**src/rtl/mux16_rr_arbiter.sv**
```systemverilog
// mux16_rr_arbiter: round-robin owner arbitration with hold-limit preemption for a 16:1 mux select
module mux16_rr_arbiter #(
  parameter int MAX_HOLD = 8
) (
  input  logic        clk,
  input  logic        rst,
  input  logic [15:0] req,
  output logic [15:0] gnt,
  output logic [3:0]  sel,
  output logic        gnt_valid
);
  localparam int HW = (MAX_HOLD < 1) ? 1 : $clog2(MAX_HOLD + 1);
  typedef enum logic {IDLE, OWN} state_t;
  state_t state_q, state_d;
  logic [15:0] gnt_q, gnt_d, pool;
  logic [3:0] sel_q, sel_d, last_q, last_d, win, idx;
  logic [HW-1:0] hold_q, hold_d;
  logic gv_q, gv_d, found, keep, sat;
  always_comb begin
    // the owner is masked out, so one search serves idle, release and preempt alike
    pool = req & ~gnt_q;
    found = 1'b0;
    win = '0;
    idx = '0;
    for (int i = 0; i < 16; i++) begin
      idx = last_q + 4'(i + 1);
      if (!found && pool[idx]) begin
        found = 1'b1;
        win = idx;
      end
    end
    sat = (MAX_HOLD == 0) || (hold_q == HW'(MAX_HOLD));
    keep = (state_q == OWN) && req[sel_q] && !(MAX_HOLD != 0 && hold_q == HW'(MAX_HOLD) && |pool);
    state_d = state_q;
    gnt_d = gnt_q;
    sel_d = sel_q;
    last_d = last_q;
    hold_d = hold_q;
    gv_d = gv_q;
    if (keep) begin
      hold_d = sat ? hold_q : hold_q + HW'(1);
    end else if (found) begin
      state_d = OWN;
      gnt_d = 16'(1) << win;
      sel_d = win;
      last_d = win;
      hold_d = HW'(1);
      gv_d = 1'b1;
    end else begin
      state_d = IDLE;
      gnt_d = '0;
      gv_d = 1'b0;
    end
  end
  always_ff @(posedge clk) begin
    if (rst) begin
      state_q <= IDLE;
      gnt_q <= '0;
      sel_q <= '0;
      last_q <= 4'd15;
      hold_q <= '0;
      gv_q <= 1'b0;
    end else begin
      state_q <= state_d;
      gnt_q <= gnt_d;
      sel_q <= sel_d;
      last_q <= last_d;
      hold_q <= hold_d;
      gv_q <= gv_d;
    end
  end
  assign gnt = gnt_q;
  assign sel = sel_q;
  assign gnt_valid = gv_q;
endmodule

```
**config.mk**
```make
export PLATFORM = ihp-sg13g2
export DESIGN_NAME = mux16_rr_arbiter
export DESIGN_NICKNAME = d
export VERILOG_FILES = /design/src/rtl/mux16_rr_arbiter.sv
export SDC_FILE = /design/constraint.sdc
export NUM_CORES = 1
export LEC_CHECK = 0
export BUFFER_PORTS_ARGS = -buffer_cell sg13g2_buf_2
export CAP_MARGIN = 30
export CORE_MARGIN = 22
export CORE_UTILIZATION = 50
export CTS_CLUSTER_SIZE = 6
export DETAILED_ROUTE_END_ITERATION = 8
export GPL_ROUTABILITY_DRIVEN = 0
export PLACE_DENSITY = 0.68
export SLEW_MARGIN = 25
export SYNTH_ARGS = -nofsm -noshare
export SYNTH_HDL_FRONTEND = slang
export SYNTH_SLANG_ARGS = --single-unit
export TNS_END_PERCENT = 10
```
**constraint.sdc**
```tcl
create_clock -name clk -period 2.9 [get_ports clk]
set_clock_uncertainty 0.1 [all_clocks]
set_input_delay 0.29 -clock clk [delete_from_list [all_inputs] [get_ports clk]]
set_output_delay 0.29 -clock clk [all_outputs]
set_load 0.02 [all_outputs]
```
**ihp-sg13g2_excerpts/config.mk**
```make
# From ihp-sg13g2/config.mk (excerpt)
# A value set with ?= is a default, which the design's own settings replace.
export DONT_USE_CELLS += \
sg13g2_lgcp_1 \
sg13g2_sighold \
sg13g2_slgcp_1 \
sg13g2_dfrbp_2
export IO_PLACER_V ?= Metal2
export IO_PLACER_H ?= Metal3
export MIN_ROUTING_LAYER    ?= Metal2
export MAX_ROUTING_LAYER    ?= Metal5
```
**ihp-sg13g2_excerpts/tech.lef**
```lef
# From ihp-sg13g2/lef/sg13g2_tech.lef (excerpt)
LAYER Metal1
  TYPE ROUTING ;
  DIRECTION HORIZONTAL ;
  PITCH 0.42 ;
  WIDTH 0.16 ;
END Metal1
LAYER Metal2
  TYPE ROUTING ;
  DIRECTION VERTICAL ;
  PITCH 0.48 ;
  WIDTH 0.20 ;
END Metal2
LAYER Metal3
  TYPE ROUTING ;
  DIRECTION HORIZONTAL ;
  PITCH 0.42 ;
  WIDTH 0.20 ;
END Metal3
LAYER Metal4
  TYPE ROUTING ;
  DIRECTION VERTICAL ;
  PITCH 0.48 ;
  WIDTH 0.20 ;
END Metal4
LAYER Metal5
  TYPE ROUTING ;
  DIRECTION HORIZONTAL ;
  PITCH 0.42 ;
  WIDTH 0.20 ;
END Metal5
# From ihp-sg13g2/lef/sg13g2_stdcell.lef (excerpt)
SITE CoreSite
  CLASS CORE ;
  SIZE 0.48 BY 3.78 ;
END CoreSite
```
**ihp-sg13g2_excerpts/setRC.tcl**
```tcl
# From ihp-sg13g2/setRC.tcl (excerpt)
# Resistance in kohm and capacitance in pF, per um of wire. Final timing uses extracted values instead.
set_layer_rc -layer Metal2 -resistance 2.53519E-03 -capacitance 1.69121E-04
set_layer_rc -layer Metal3 -resistance 1.54329E-03 -capacitance 1.82832E-04
set_layer_rc -layer Metal4 -resistance 6.31424E-04 -capacitance 1.66454E-04
set_layer_rc -layer Metal5 -resistance 6.84051E-04 -capacitance 8.57431E-05
set_wire_rc -signal -resistance 2.07259E-03 -capacitance 1.73072E-04
set_wire_rc -clock -resistance 2.48603E-03 -capacitance 1.44812E-04
```
**ihp-sg13g2_excerpts/cells.lib**
```liberty
/* An excerpt, not the whole library; the values are those that the flow read. Cells: for some kinds
   of gate, the type with the most total area after synthesis of the first run. Some cells of the
   worst setup path after layout of the first run are included. Some of that path's arcs have their
   delay table, with only the index points near the path's slews and loads. Where several tables fit
   an arc's edges, the slowest sets its delay; tables that set no delay on this path are left out.
   Everything else is left out. */
/* ihp-sg13g2/lib/sg13g2_stdcell_typ_1p20V_25C.lib */
library (sg13g2_stdcell_typ_1p20V_25C) {
  delay_model : table_lookup;
  capacitive_load_unit (1,pf);
  leakage_power_unit : "1pW";
  time_unit : "1ns";
  voltage_unit : "1V";
  nom_temperature : 25;
  nom_voltage : 1.2;
  operating_conditions (sg13g2_stdcell_typ_1p20V_25C) {
    process : 1;
    temperature : 25;
    voltage : 1.2;
  }
  lu_table_template (TIMING_DELAY_7x7ds1) {
    variable_1 : input_net_transition;
    variable_2 : total_output_net_capacitance;
  }
  cell (sg13g2_a22oi_1) {
    area : 10.8486;
    pin (Y) {
      direction : "output";
      function : "!((A1*A2)+(B1*B2))";
      timing () {
        related_pin : "A1";
        timing_sense : negative_unate;
        timing_type : combinational;
        when : "(A2 * B1)";
        cell_rise (TIMING_DELAY_7x7ds1) {
          index_1 ("0.0186, 0.0966, 0.174");
          index_2 ("0.001, 0.0234, 0.039");
          values ( \
            "0.0540753, 0.18555, 0.275741", \
            "0.082028, 0.218856, 0.30942", \
            "0.0986505, 0.246579, 0.337953" \
          );
        }
      }
    }
    pin (A1) {
      direction : "input";
      capacitance : 0.00310361;
    }
    pin (A2) {
      direction : "input";
      capacitance : 0.00309569;
    }
    pin (B1) {
      direction : "input";
      capacitance : 0.00303787;
    }
    pin (B2) {
      direction : "input";
      capacitance : 0.00301539;
    }
  }
  cell (sg13g2_and2_2) {
    area : 10.8864;
    pin (X) {
      direction : "output";
      function : "(A*B)";
      timing () {
        related_pin : "B";
        timing_sense : positive_unate;
        timing_type : combinational;
        cell_fall (TIMING_DELAY_7x7ds1) {
          index_1 ("0.174, 0.3294, 0.6408");
          index_2 ("0.001, 0.0468");
          values ( \
            "0.142229, 0.209803", \
            "0.18397, 0.255724", \
            "0.242549, 0.323511" \
          );
        }
      }
    }
    pin (A) {
      direction : "input";
      capacitance : 0.00253864;
    }
    pin (B) {
      direction : "input";
      capacitance : 0.00255322;
    }
  }
  cell (sg13g2_buf_2) {
    area : 9.072;
    pin (X) {
      direction : "output";
      function : "A";
      timing () {
        related_pin : "A";
        timing_sense : positive_unate;
        timing_type : combinational;
        cell_rise (TIMING_DELAY_7x7ds1) {
          index_1 ("0.0186, 0.0966, 0.174");
          index_2 ("0.001, 0.0468, 0.078");
          values ( \
            "0.0560683, 0.126202, 0.169967", \
            "0.0935084, 0.164723, 0.20844", \
            "0.117733, 0.190429, 0.234213" \
          );
        }
      }
    }
    pin (A) {
      direction : "input";
      capacitance : 0.00261926;
    }
  }
  cell (sg13g2_dfrbpq_1) {
    area : 48.9888;
    cell_leakage_power : 510.516;
    pin (Q) {
      direction : "output";
      function : "IQ";
      timing () {
        related_pin : "CLK";
        timing_sense : non_unate;
        timing_type : rising_edge;
        cell_rise (TIMING_DELAY_7x7ds1) {
          index_1 ("0.0186, 0.0966, 0.174");
          index_2 ("0.001, 0.0234");
          values ( \
            "0.156312, 0.221556", \
            "0.193883, 0.259702", \
            "0.219552, 0.28525" \
          );
        }
      }
    }
    pin (CLK) {
      direction : "input";
      capacitance : 0.00276968;
    }
    pin (D) {
      direction : "input";
      capacitance : 0.00141962;
    }
    pin (RESET_B) {
      direction : "input";
      capacitance : 0.00508666;
    }
    ff (IQ,IQN) {
      clear : "RESET_B'";
      clocked_on : "CLK";
      next_state : "D";
    }
  }
  cell (sg13g2_mux4_1) {
    area : 38.1024;
    cell_leakage_power : 464.975;
    pin (X) {
      direction : "output";
      function : "(A0*(!S0*!S1))+(A1*(S0*!S1))+(A2*(!S0*S1))+(A3*(S0*S1))";
      timing () {
        related_pin : "S1";
        timing_sense : negative_unate;
        timing_type : combinational;
        when : "(A0 * !A2 * !S0)";
        cell_fall (TIMING_DELAY_7x7ds1) {
          index_1 ("0.0186, 0.0966");
          index_2 ("0.0234, 0.039, 0.0648");
          values ( \
            "0.187725, 0.227155, 0.288156", \
            "0.220658, 0.260218, 0.320721" \
          );
        }
      }
    }
    pin (A0) {
      direction : "input";
      capacitance : 0.0027824;
    }
    pin (A1) {
      direction : "input";
      capacitance : 0.00275974;
    }
    pin (A2) {
      direction : "input";
      capacitance : 0.00278105;
    }
    pin (A3) {
      direction : "input";
      capacitance : 0.00284281;
    }
    pin (S0) {
      direction : "input";
      capacitance : 0.00824878;
    }
    pin (S1) {
      direction : "input";
      capacitance : 0.00501805;
    }
  }
  cell (sg13g2_nand2_1) {
    area : 7.2576;
    cell_leakage_power : 81.2456;
    pin (Y) {
      direction : "output";
      function : "!(A*B)";
    }
    pin (A) {
      direction : "input";
      capacitance : 0.00288593;
    }
    pin (B) {
      direction : "input";
      capacitance : 0.00297812;
    }
  }
  cell (sg13g2_nand2b_1) {
    area : 9.072;
    pin (Y) {
      direction : "output";
      function : "!(!A_N*B)";
      timing () {
        related_pin : "B";
        timing_sense : negative_unate;
        timing_type : combinational;
        cell_rise (TIMING_DELAY_7x7ds1) {
          index_1 ("0.0966, 0.174, 0.3294");
          index_2 ("0.001, 0.0234, 0.039");
          values ( \
            "0.0523392, 0.133828, 0.178331", \
            "0.0661732, 0.168479, 0.217948", \
            "0.0846568, 0.222798, 0.284512" \
          );
        }
      }
    }
    pin (A_N) {
      direction : "input";
      capacitance : 0.00224218;
    }
    pin (B) {
      direction : "input";
      capacitance : 0.00302537;
    }
  }
  cell (sg13g2_o21ai_1) {
    area : 9.072;
    cell_leakage_power : 126.64;
    pin (Y) {
      direction : "output";
      function : "!((A1+A2)*B1)";
      timing () {
        related_pin : "A2";
        timing_sense : negative_unate;
        timing_type : combinational;
        cell_rise (TIMING_DELAY_7x7ds1) {
          index_1 ("0.0966, 0.174");
          index_2 ("0.001, 0.0234");
          values ( \
            "0.0878974, 0.251992", \
            "0.108542, 0.286795" \
          );
        }
      }
    }
    pin (A1) {
      direction : "input";
      capacitance : 0.00337155;
    }
    pin (A2) {
      direction : "input";
      capacitance : 0.0033406;
    }
    pin (B1) {
      direction : "input";
      capacitance : 0.00320963;
    }
  }
}
```
-- Use of the excerpt's cells after synthesis of the first run
- instances and area (cell type ; number ; area (µm²)):
    dfrbpq_1 ; 29 ; 1420.7
    mux4_1 ; 27 ; 1028.8
    nand2_1 ; 51 ; 370.1
    o21ai_1 ; 38 ; 344.7
    a22oi_1 ; 29 ; 314.6
    nand2b_1 ; 23 ; 208.7
    buf_2 ; 2 ; 18.1
    and2_2 ; 1 ; 10.9
    types not in the excerpt (39) ; 333 ; 4231.2
    all cells ; 533 ; 7947.8

-- Cell delays on the worst setup path of the routed design of the first run
With extracted wires. A load is pins plus wire; the timer also models wire resistance, so a delay can differ from the table's value at that load.
- kind: reg2reg
- launch clock arrival: 0.2129 ns
- arcs (cell type ; pins ; transitions ; input wire delay (ns) ; slew at the input (ns) ; load (pF) ; cell delay (ns) ; output arrival (ns)):
    dfrbpq_1 ; CLK -> Q ; rise -> rise ; 0.0000 ; 0.0370 ; 0.0091 ; 0.1888 ; 0.4017
    buf_8 ; A -> X ; rise -> rise ; 0.0000 ; 0.0466 ; 0.0784 ; 0.0978 ; 0.4996
    buf_4 ; A -> X ; rise -> rise ; 0.0018 ; 0.0516 ; 0.0635 ; 0.1388 ; 0.6403
    buf_2 ; A -> X ; rise -> rise ; 0.0015 ; 0.0781 ; 0.0117 ; 0.1012 ; 0.7430
    buf_2 ; A -> X ; rise -> rise ; 0.0000 ; 0.0367 ; 0.0385 ; 0.1220 ; 0.8651
    buf_1 ; A -> X ; rise -> rise ; 0.0006 ; 0.0873 ; 0.0071 ; 0.0971 ; 0.9628
    mux4_1 ; S1 -> X ; rise -> fall ; 0.0001 ; 0.0399 ; 0.0280 ; 0.2080 ; 1.1709
    a22oi_1 ; A1 -> Y ; fall -> rise ; 0.0008 ; 0.1117 ; 0.0203 ; 0.2050 ; 1.3767
    nand3_1 ; C -> Y ; rise -> fall ; 0.0005 ; 0.2022 ; 0.0203 ; 0.2371 ; 1.6143
    nand2b_1 ; B -> Y ; fall -> rise ; 0.0003 ; 0.1975 ; 0.0141 ; 0.1320 ; 1.7466
    nor3_1 ; B -> Y ; rise -> fall ; 0.0002 ; 0.1019 ; 0.0113 ; 0.0885 ; 1.8352
    nor4_2 ; A -> Y ; fall -> rise ; 0.0002 ; 0.0652 ; 0.0162 ; 0.2177 ; 2.0531
    nand3_1 ; B -> Y ; rise -> fall ; 0.0003 ; 0.1906 ; 0.0179 ; 0.2204 ; 2.2738
    and2_2 ; B -> X ; fall -> fall ; 0.0003 ; 0.1821 ; 0.0103 ; 0.1582 ; 2.4322
    or4_1 ; B -> X ; fall -> fall ; 0.0001 ; 0.0380 ; 0.0236 ; 0.2751 ; 2.7074
    o21ai_1 ; A2 -> Y ; fall -> rise ; 0.0008 ; 0.1046 ; 0.0030 ; 0.1050 ; 2.8132
- arrival time: 2.8132 ns
- required time: 2.8838 ns
- setup slack: 0.0706 ns

==> results of run 1 <==
per-layer routing:
layer,global-route usage [%],vias up
Metal5,0,-
Metal4,0.189,6
Metal3,14.7,256
Metal2,23.3,2251
Metal1,-,2195
area by class of cell:
class / instances / area (um2)
clock buffers: 9 / 131
clock inverters: 3 / 16.3
fillers: 934 / 7240
inverters: 14 / 149
multi-input cells: 447 / 5580
flip-flops and latches: 29 / 1420
tie cells: 29 / 210
repair buffers: 105 / 938
worst max-delay path by stage:
stage          slack, ns  depth (start not counted)                    from              endpoint
2_1_floorplan       0.57                         15  last_q[2]$_SDFFE_PP1P_   gnt[0]$_SDFFE_PP0N_
3_3_place_gp        0.07                         12  last_q[2]$_SDFFE_PP1P_   gnt[8]$_SDFFE_PP0N_
3_5_place_dp        0.02                         15  last_q[0]$_SDFFE_PP1P_  gnt[12]$_SDFFE_PP0N_
4_1_cts            0.003                         15  last_q[0]$_SDFFE_PP1P_  gnt[12]$_SDFFE_PP0N_
5_1_grt            -0.01                         16  last_q[0]$_SDFFE_PP1P_  gnt[12]$_SDFFE_PP0N_
6_report            0.07                         15  last_q[0]$_SDFFE_PP1P_   gnt[2]$_SDFFE_PP0N_
power breakdown:
| part | switching [mW] | internal [mW] |
|---|---|---|
| clock network | 0.100 | 0.116 |
| logic | 2.06 | 1.58 |
| registers | 0.109 | 0.725 |
| total | 2.27 | 2.42 |
sequential cells by signal, indices dropped and copies added (netlist names):
register	flops
gnt_valid	1
hold_q	4
sel	4
last_q	4
gnt	16
timing repair:
action                                  4_1_cts  5_1_grt
setup buffers                                 0        9
gates cloned                                  0        0
endpoints found under the setup margin        2       18
pin swaps                                     1        8
gates resized for setup                       0        8
worst max-delay path, cell delays in order, from the launching register on:
cell      delay (ns)
dfrbpq_1        0.19
buf_8           0.10
buf_4           0.14
buf_2           0.10
buf_2           0.12
buf_1           0.10
mux4_1          0.21
a22oi_1         0.21
nand3_1         0.24
nand2b_1        0.13
nor3_1          0.09
nor4_2          0.22
nand3_1         0.22
and2_2          0.16
or4_1           0.28
o21ai_1         0.10
logic make-up (layout without fill, tap and decap cells):
family	Yosys count	count (layout)	share of synthesized area, %
other	1	29	0.0913
buffers and inverters	56	131	11.8
AO/OA/AOI/OAI	107	107	14.1
multiplexers	76	76	24.3
flip-flops	29	29	17.9
XOR/XNOR	7	7	1.28
AND/OR/NAND/NOR	257	257	30.5
cell usage after synthesis, drive strengths merged:
library cell / count / share of area [%]
nand2: 51 / 4.7
mux2: 49 / 11
nor2: 46 / 4.2
buf: 41 / 9.8
o21ai: 38 / 4.3
a22oi: 29 / 4.0
dfrbpq: 29 / 18
nand2b: 28 / 3.5
mux4: 27 / 13
nor2b: 23 / 3.0
and2: 22 / 2.5
nand3: 22 / 2.5
a21oi: 20 / 2.3
a221oi: 14 / 2.6
inv: 14 / 1.9
nand4: 14 / 1.9
nor3: 12 / 1.6
and3: 10 / 1.6
nor4: 10 / 1.8
a21o: 6 / 0.96
or4: 5 / 0.91
xnor2: 5 / 0.91
and4: 4 / 0.75
or3: 4 / 0.66
nand3b: 3 / 0.48
or2: 3 / 0.37
xor2: 2 / 0.37
dlygate4sd2: 1 / 0.18
tiehi: 1 / 0.091
per-stage QoR:
| stage | TNS, ns | utilization, % | worst slack [ns] |
|---|---|---|---|
| finish | 0 | 53.9 | 0.0706 |
| global route | -0.0559 | 53.9 | -0.0145 |
| CTS | 0 | 53.2 | 0.00305 |
| detailed placement | 0 | 52.3 | 0.0181 |
| global placement | 0 | 52.2 | 0.0708 |
| floorplan | 0 | - | 0.574 |
==> metrics.csv, run 1 <==
metric,value,unit
ctsHoldBuffers,0,
antenna_found_initial,0,
crit_arrival,2.81,ns
area_growth,6.28,%
ys_seq_area_share,17.9,%
n_antenna_cell,0,
htree_levels,3,
final_cell_mix,"51 x nand2_1, 49 x buf_2, 49 x buf_1",
rsz0062_at_grt,yes,
period_minus_slack,2.83,ns
syn_area_per_cell,14.9,um2
layout_commonest_cell,nand2_1,
wl_metal4,1340,um
first_iter_violations,322,
ant_nets,0,
worstSetupStartpointType,flop,
crit_type,reg -> reg,
holdPathStages,2,
ys_warn_count,1,
finalCritPeriodShare,97.6,%
drive_above_1_share,16.7,%
ys_seq_elements,29,
viasPerCell,7.40,
r2r-start,last_q[0]$_SDFFE_PP1P_,
worstPathRequired,2.88,ns
routed.top_layer,Metal5,
peakVddDrop,12.6,mV
die_width,170,um
wl_per_cell,32.0,um
cts_tree,done,
max_freq,353,MHz
min_to,hold_q[1]$_SDFFE_PP0P_,
fanout_violations,0,
rr_worst_depth,15,
numCtsBuffers,9,
routed_wl,20300,um
synth.distinct_cells,47,
nets,653,
critPathMaxFanout,8,
dpl.hpwl,16800,um
hold-worst-slack,0.150,ns
metal2_length,9710,um
pwr_density_cell,556,mW/mm2
placedInstanceArea,0.00820,mm2
synth_area,0.00795,mm2
grt_pass1_wl,30600,um
drv_cap,0,
worstHoldStart,rst,
outcome,completed,
rows,33,
port_buffers,38,
final_cell_area,0.00845,mm2
finalPower,4.70,mW
relSlewSlack,84.8,%
ios,39,
tightest_slew,0.380,ns
dieArea,0.0289,mm2
setup_viol_count_final,0,
start_util,50.7,%
vias,4708,
route.metal3.wl,9250,um
hold_violations,0,
first_pass_iters,5,
drc,0,
end_kind,flop,
die_h,170,um
taps,0,
cts_root_buffer,buf_4,
leakagePower,492,nW
cts_sinks,29,
netlist_instances,533,
insertion_delay,0.21,ns
reg2reg_slack,0.07,ns
core-area,0.0157,mm2
gr-total-overflow,0,
path_clk_slew,0.04,ns
cts_buffer_depth,2,
min-delay-path-class,in -> reg,
grt_usage,9.30,%
r2r_end,gnt[2]$_SDFFE_PP0N_,
grt_pass1_vias,4481,
final_cells,636,
grt_max_degree,9,
dpl.cell_count,615,
maxSlewViolCount,0,
Power figures use the tool's default switching activity.
==> inputs of run 2 (changes only) <==
Settings changed: RECOVER_POWER set to 25.
==> run 2 against run 1 <==
Compared with the run above: register-to-register slack improved by 0.03 ns; worst hold slack better by 0.0016 ns; combinational power is essentially flat; largest power group unchanged; first-iteration DRC count increased by 15%; critical endpoint unchanged; die area unchanged; sequential share of layout area hardly changed; design area is 0.21% lower; total power shrank 0.31%; clock power about the same; critical path depth is the same.
==> metrics.csv, run 2 (synthesized netlist as in run 1, its figures left out) <==
metric,value,unit
cts_buffer_depth,2,
setup_viol_count_final,0,
leakagePower,491,nW
ios,39,
fillers,942,
multi_input_area,0.00558,mm2
final_cell_mix,"59 x buf_1, 51 x nand2_1, 45 x nor2_1",
crit_end,gnt[2]$_SDFFE_PP0N_,
ant_nets,0,
area_growth,6.05,%
layout_setup_ws,0.0959,ns
fanout_violations,0,
holdPathStages,2,
insertion_delay,0.21,ns
vias,4746,
drv_cap,0,
core-area,0.0157,mm2
die_width,170,um
end_kind,flop,
regArea,0.00142,mm2
grt_pass1_vias,4481,
htree_levels,3,
port_buffers,38,
reg2reg_slack,0.1,ns
dpl.hpwl,16800,um
cts_sinks,29,
largest_reg_flops,16,
antenna_found_initial,0,
outcome,completed,
gr-total-overflow,0,
grt_usage,9.30,%
cts_root_buffer,buf_4,
taps,0,
crit_arrival,2.79,ns
first_pass_iters,5,
final_cells,636,
rr_worst_depth,15,
grt_max_degree,9,
pwr_density_cell,556,mW/mm2
r2r-start,last_q[0]$_SDFFE_PP1P_,
dp_slack,0.0181,ns
worstSetupStartpointType,flop,
critPathMaxFanout,8,
numCtsBuffers,9,
layout_commonest_cell,buf_1,
maxSlewViolCount,0,
dpl.cell_count,615,
routed_wl,20300,um
start_util,50.7,%
finalCritPeriodShare,96.7,%
crit_type,reg -> reg,
period_minus_slack,2.80,ns
ctsHoldBuffers,0,
min-delay-path-class,in -> reg,
max_freq,357,MHz
path_clk_slew,0.04,ns
final_util,53.7,%
relSlewSlack,84.6,%
wl_per_cell,31.9,um
cts_tree,done,
finalPower,4.68,mW
peakVddDrop,12.6,mV
startpoint,last_q[0]$_SDFFE_PP1P_,
rsz0062_at_grt,yes,
dieArea,0.0289,mm2
r2r_end,gnt[2]$_SDFFE_PP0N_,
drc,0,
viasPerCell,7.46,
first_iter_violations,371,
grt_pass1_wl,30600,um
worstPathRequired,2.88,ns
hold_violations,0,
n_antenna_cell,0,
drive_above_1_share,15.1,%
nets,653,
tightest_slew,0.386,ns
die_h,170,um
rows,33,
==> run 2: cell count changes in the layout (fill, tap and decap cells not counted) <==
cell	delta
buf_1	+10
buf_2	-10
==> run 2: what timing repair did <==
| item | in CTS | in global routing |
|---|---|---|
| setup buffers | 0 | 9 |
| endpoints found under the setup margin | 2 | 18 |
| pin swaps | 1 | 8 |
| gates resized for setup | 0 | 8 |
==> run 2: worst min path at each step <==
stage | startpoint | end | slack [ns]
after floorplan | hold_q[3]$_SDFFE_PP0P_ | hold_q[3]$_SDFFE_PP0P_ | 0.18
after global routing | rst | hold_q[1]$_SDFFE_PP0P_ | 0.14
after global placement | gnt[9]$_SDFFE_PP0N_ | gnt[9]$_SDFFE_PP0N_ | 0.20
after CTS | rst | hold_q[1]$_SDFFE_PP0P_ | 0.15
final | rst | hold_q[1]$_SDFFE_PP0P_ | 0.15
after detailed placement | gnt[9]$_SDFFE_PP0N_ | gnt[9]$_SDFFE_PP0N_ | 0.20
==> run 2: metrics by stage <==
| stage | TNS (ns) | area [um2] | hold WS [ns] |
|---|---|---|---|
| global route | -0.0559 | 8430 | 0.144 |
| CTS | 0 | 8350 | 0.146 |
| detailed placement | 0 | 8200 | 0.202 |
| finish | 0 | 8430 | 0.151 |
| floorplan | 0 | 8150 | 0.180 |
| global placement | 0 | 8190 | 0.196 |
==> run 2: metal layers <==
layer / part of all wire [%] / wire, um / track usage, % / vias up
Metal1: - / - / - / 2197
Metal2: 47 / 9470 / 23.3 / 2259
Metal3: 45 / 9220 / 14.7 / 283
Metal4: 7.7 / 1550 / 0.189 / 7
Metal5: 0.18 / 36 / 0 / -
==> run 2: cell type report <==
class | count | share of cell area (%)
Timing Repair Buffer | 105 | 10.9
Inverter | 14 | 1.76
Sequential cell | 29 | 16.9
Clock inverter | 3 | 0.194
Multi-Input combinational cell | 447 | 66.2
Clock buffer | 9 | 1.55
Tie cell | 29 | 2.50
==> run 2: critical path, cell delays in order (launching register included) <==
cell and delay [ns]:
dfrbpq_1 0.19, buf_8 0.10, buf_4 0.14, buf_2 0.10, buf_2 0.12, buf_1 0.10, mux4_1 0.20, a22oi_1 0.19
nand3_1 0.23, nand2b_1 0.13, nor3_1 0.09, nor4_2 0.22, nand3_1 0.22, and2_2 0.16, or4_1 0.28, o21ai_1 0.11
==> run 2: power breakdown <==
part	switching (mW)	internal (mW)	total, mW
Combinational	2.06	1.57	3.63
Sequential	0.109	0.725	0.834
Clock	0.0999	0.116	0.217
Total	2.27	2.42	4.68
==> inputs of run 3 (changes only) <==
Settings changed: BUFFER_PORTS_ARGS -buffer_cell sg13g2_buf_2 to -buffer_cell sg13g2_buf_1.
==> run 3 against run 2 <==
Compared with the run above: setup slack improved by 0.036 ns; non-clock buffer count grew 7; combinational power grew 1%; die area is the same; via count increased by 0.55%; design area increased by 0.56%; global-route usage up 0.25 points; fmax is 1.3% higher; critical path depth rose by 1; core utilization grew 0.30 points; sequential cell count is the same; first-iteration DRC count increased by 29%; critical path type unchanged; highest routed layer unchanged.
==> metrics.csv, run 3 (synthesized netlist as in run 1, its figures left out) <==
metric,value,unit
grt_pass1_wl,31400,um
first_iter_violations,478,
seqPwrFrac,17.9,%
critical_path.slowest_cell,dfrbpq_2,
grt_max_degree,9,
end_kind,flop,
antenna_found_initial,0,
final_cell_mix,"90 x buf_1, 51 x nand2_1, 45 x nor2_1",
cts_tree,done,
dpl.cell_count,619,
cts_buffer_depth,2,
crit_path_cell_trace,buf_4 > buf_8 > buf_2 > buf_1 > mux4_1 > a221oi_1 > buf_2 > buf_1 > nand2b_1 > o21ai_1 > a221oi_1 > a21oi_1 > a22oi_1 > buf_8 > or4_1 > o21ai_1,
p_sw,2.31,mW
routed_wl,20700,um
final_cells,643,
fillers,916,
vias,4772,
core-area,0.0157,mm2
crit_type,reg -> reg,
dp_slack,-0.0162,ns
fin_tns_setup,0,ns
routed.top_layer,Metal5,
numCtsBuffers,9,
outcome,completed,
relSlewSlack,86.4,%
peakVddDrop,11.1,mV
die_h,170,um
largest_reg_flops,16,
leakagePower,491,nW
cts_root_buffer,buf_4,
taps,0,
fanout_violations,0,
metal2_length,9820,um
insertion_delay,0.22,ns
p_sw_share,48.6,%
n_antenna_cell,0,
regArea,0.00143,mm2
multi_input_area,0.00559,mm2
viasPerCell,7.42,
layout_setup_ws,0.132,ns
slowest_delay,0.27,ns
grt_pass1_vias,4510,
dieArea,0.0289,mm2
dpl.hpwl,17100,um
start_util,50.7,%
route.metal3.wl,8880,um
die_width,170,um
wl_per_cell,32.2,um
first_pass_iters,4,
cts_sinks,29,
min-delay-path-class,in -> reg,
worstPathRequired,2.90,ns
tightest_slew,0.341,ns
ant_nets,0,
path_clk_slew,0.04,ns
pwr_density_cell,561,mW/mm2
hold_violations,0,
setup_viol_count_final,0,
max_freq,361,MHz
port_buffers,38,
drive_above_1_share,12.0,%
area_growth,6.64,%
clock_power_share,4.7,%
finalCritPeriodShare,95.5,%
crit_arrival,2.76,ns
critPathMaxFanout,8,
ctsHoldBuffers,0,
p_int,2.44,mW
worstSetupStartpointType,flop,
period_minus_slack,2.77,ns
rows,33,
grt_usage,9.55,%
nets,660,
gr-total-overflow,0,
final_util,54.0,%
maxSlewViolCount,0,
wl_metal4,1950,um
ios,39,
htree_levels,3,
drv_cap,0,
hold-worst-slack,0.205,ns
drc,0,
layout_commonest_cell,buf_1,
p_comb_share,77.4,%
## run 3: cell count changes in the layout (fill, tap and decap cells not counted), sizes merged
cell,change
buf,+7
## run 3: layer usage
metal | vias to the layer above | global-route usage, %
Metal2 | 2261 | 24.4
Metal4 | 4 | 0.820
Metal3 | 301 | 14.2
Metal5 | - | 0
Metal1 | 2206 | -
## run 3: power groups by stage
stage | Sequential [mW] | Clock (mW) | Combinational [mW]
2_1_floorplan | 0.851 | 0 | 2.88
3_3_place_gp | 0.847 | 0 | 3.42
3_5_place_dp | 0.851 | 0 | 3.48
4_1_cts | 0.846 | 0.226 | 3.50
5_1_grt | 0.863 | 0.241 | 3.91
6_report | 0.850 | 0.224 | 3.68
## run 3: cell type report
type / instances / area share [%]
clock buffer: 9 / 1.54
clock inverter: 3 / 0.193
inverter: 14 / 1.76
multi-input combinational: 447 / 65.9
sequential: 29 / 16.8
tie: 29 / 2.48
timing repair buffer: 112 / 11.3
## run 3: critical path, delay by kind of cell (launching register included)
family / cells / cell delay, ns
mux: 1 / 0.24
compound gates: 6 / 0.86
simple gates: 2 / 0.28
flops: 1 / 0.27
buf+inv: 7 / 0.87
## run 3: final timing paths
| check | start | endpoint | slack, ns | cells after the start |
|---|---|---|---|---|
| setup / recovery | last_q[0]$_SDFFE_PP1P_ | gnt[6]$_SDFFE_PP0N_ | 0.13 | 16 |
| setup reg to reg | last_q[0]$_SDFFE_PP1P_ | gnt[6]$_SDFFE_PP0N_ | 0.13 | 16 |
| hold / removal | rst | hold_q[2]$_SDFFE_PP0P_ | 0.20 | 2 |
| hold reg to reg | gnt[4]$_SDFFE_PP0N_ | gnt[4]$_SDFFE_PP0N_ | 0.22 | 2 |
## run 3: per-stage QoR
stage	total power [mW]	area (um2)
5_1_grt	5.01	8480
6_report	4.75	8480
3_5_place_dp	4.33	8200
4_1_cts	4.57	8350
3_3_place_gp	4.27	8200
2_1_floorplan	3.73	8150
## run 3: what timing repair did
| item | in CTS | in global routing |
|---|---|---|
| gates resized for setup | 1 | 12 |
| setup buffers | 0 | 12 |
| pin swaps | 0 | 9 |
| endpoints found under the setup margin | 4 | 16 |
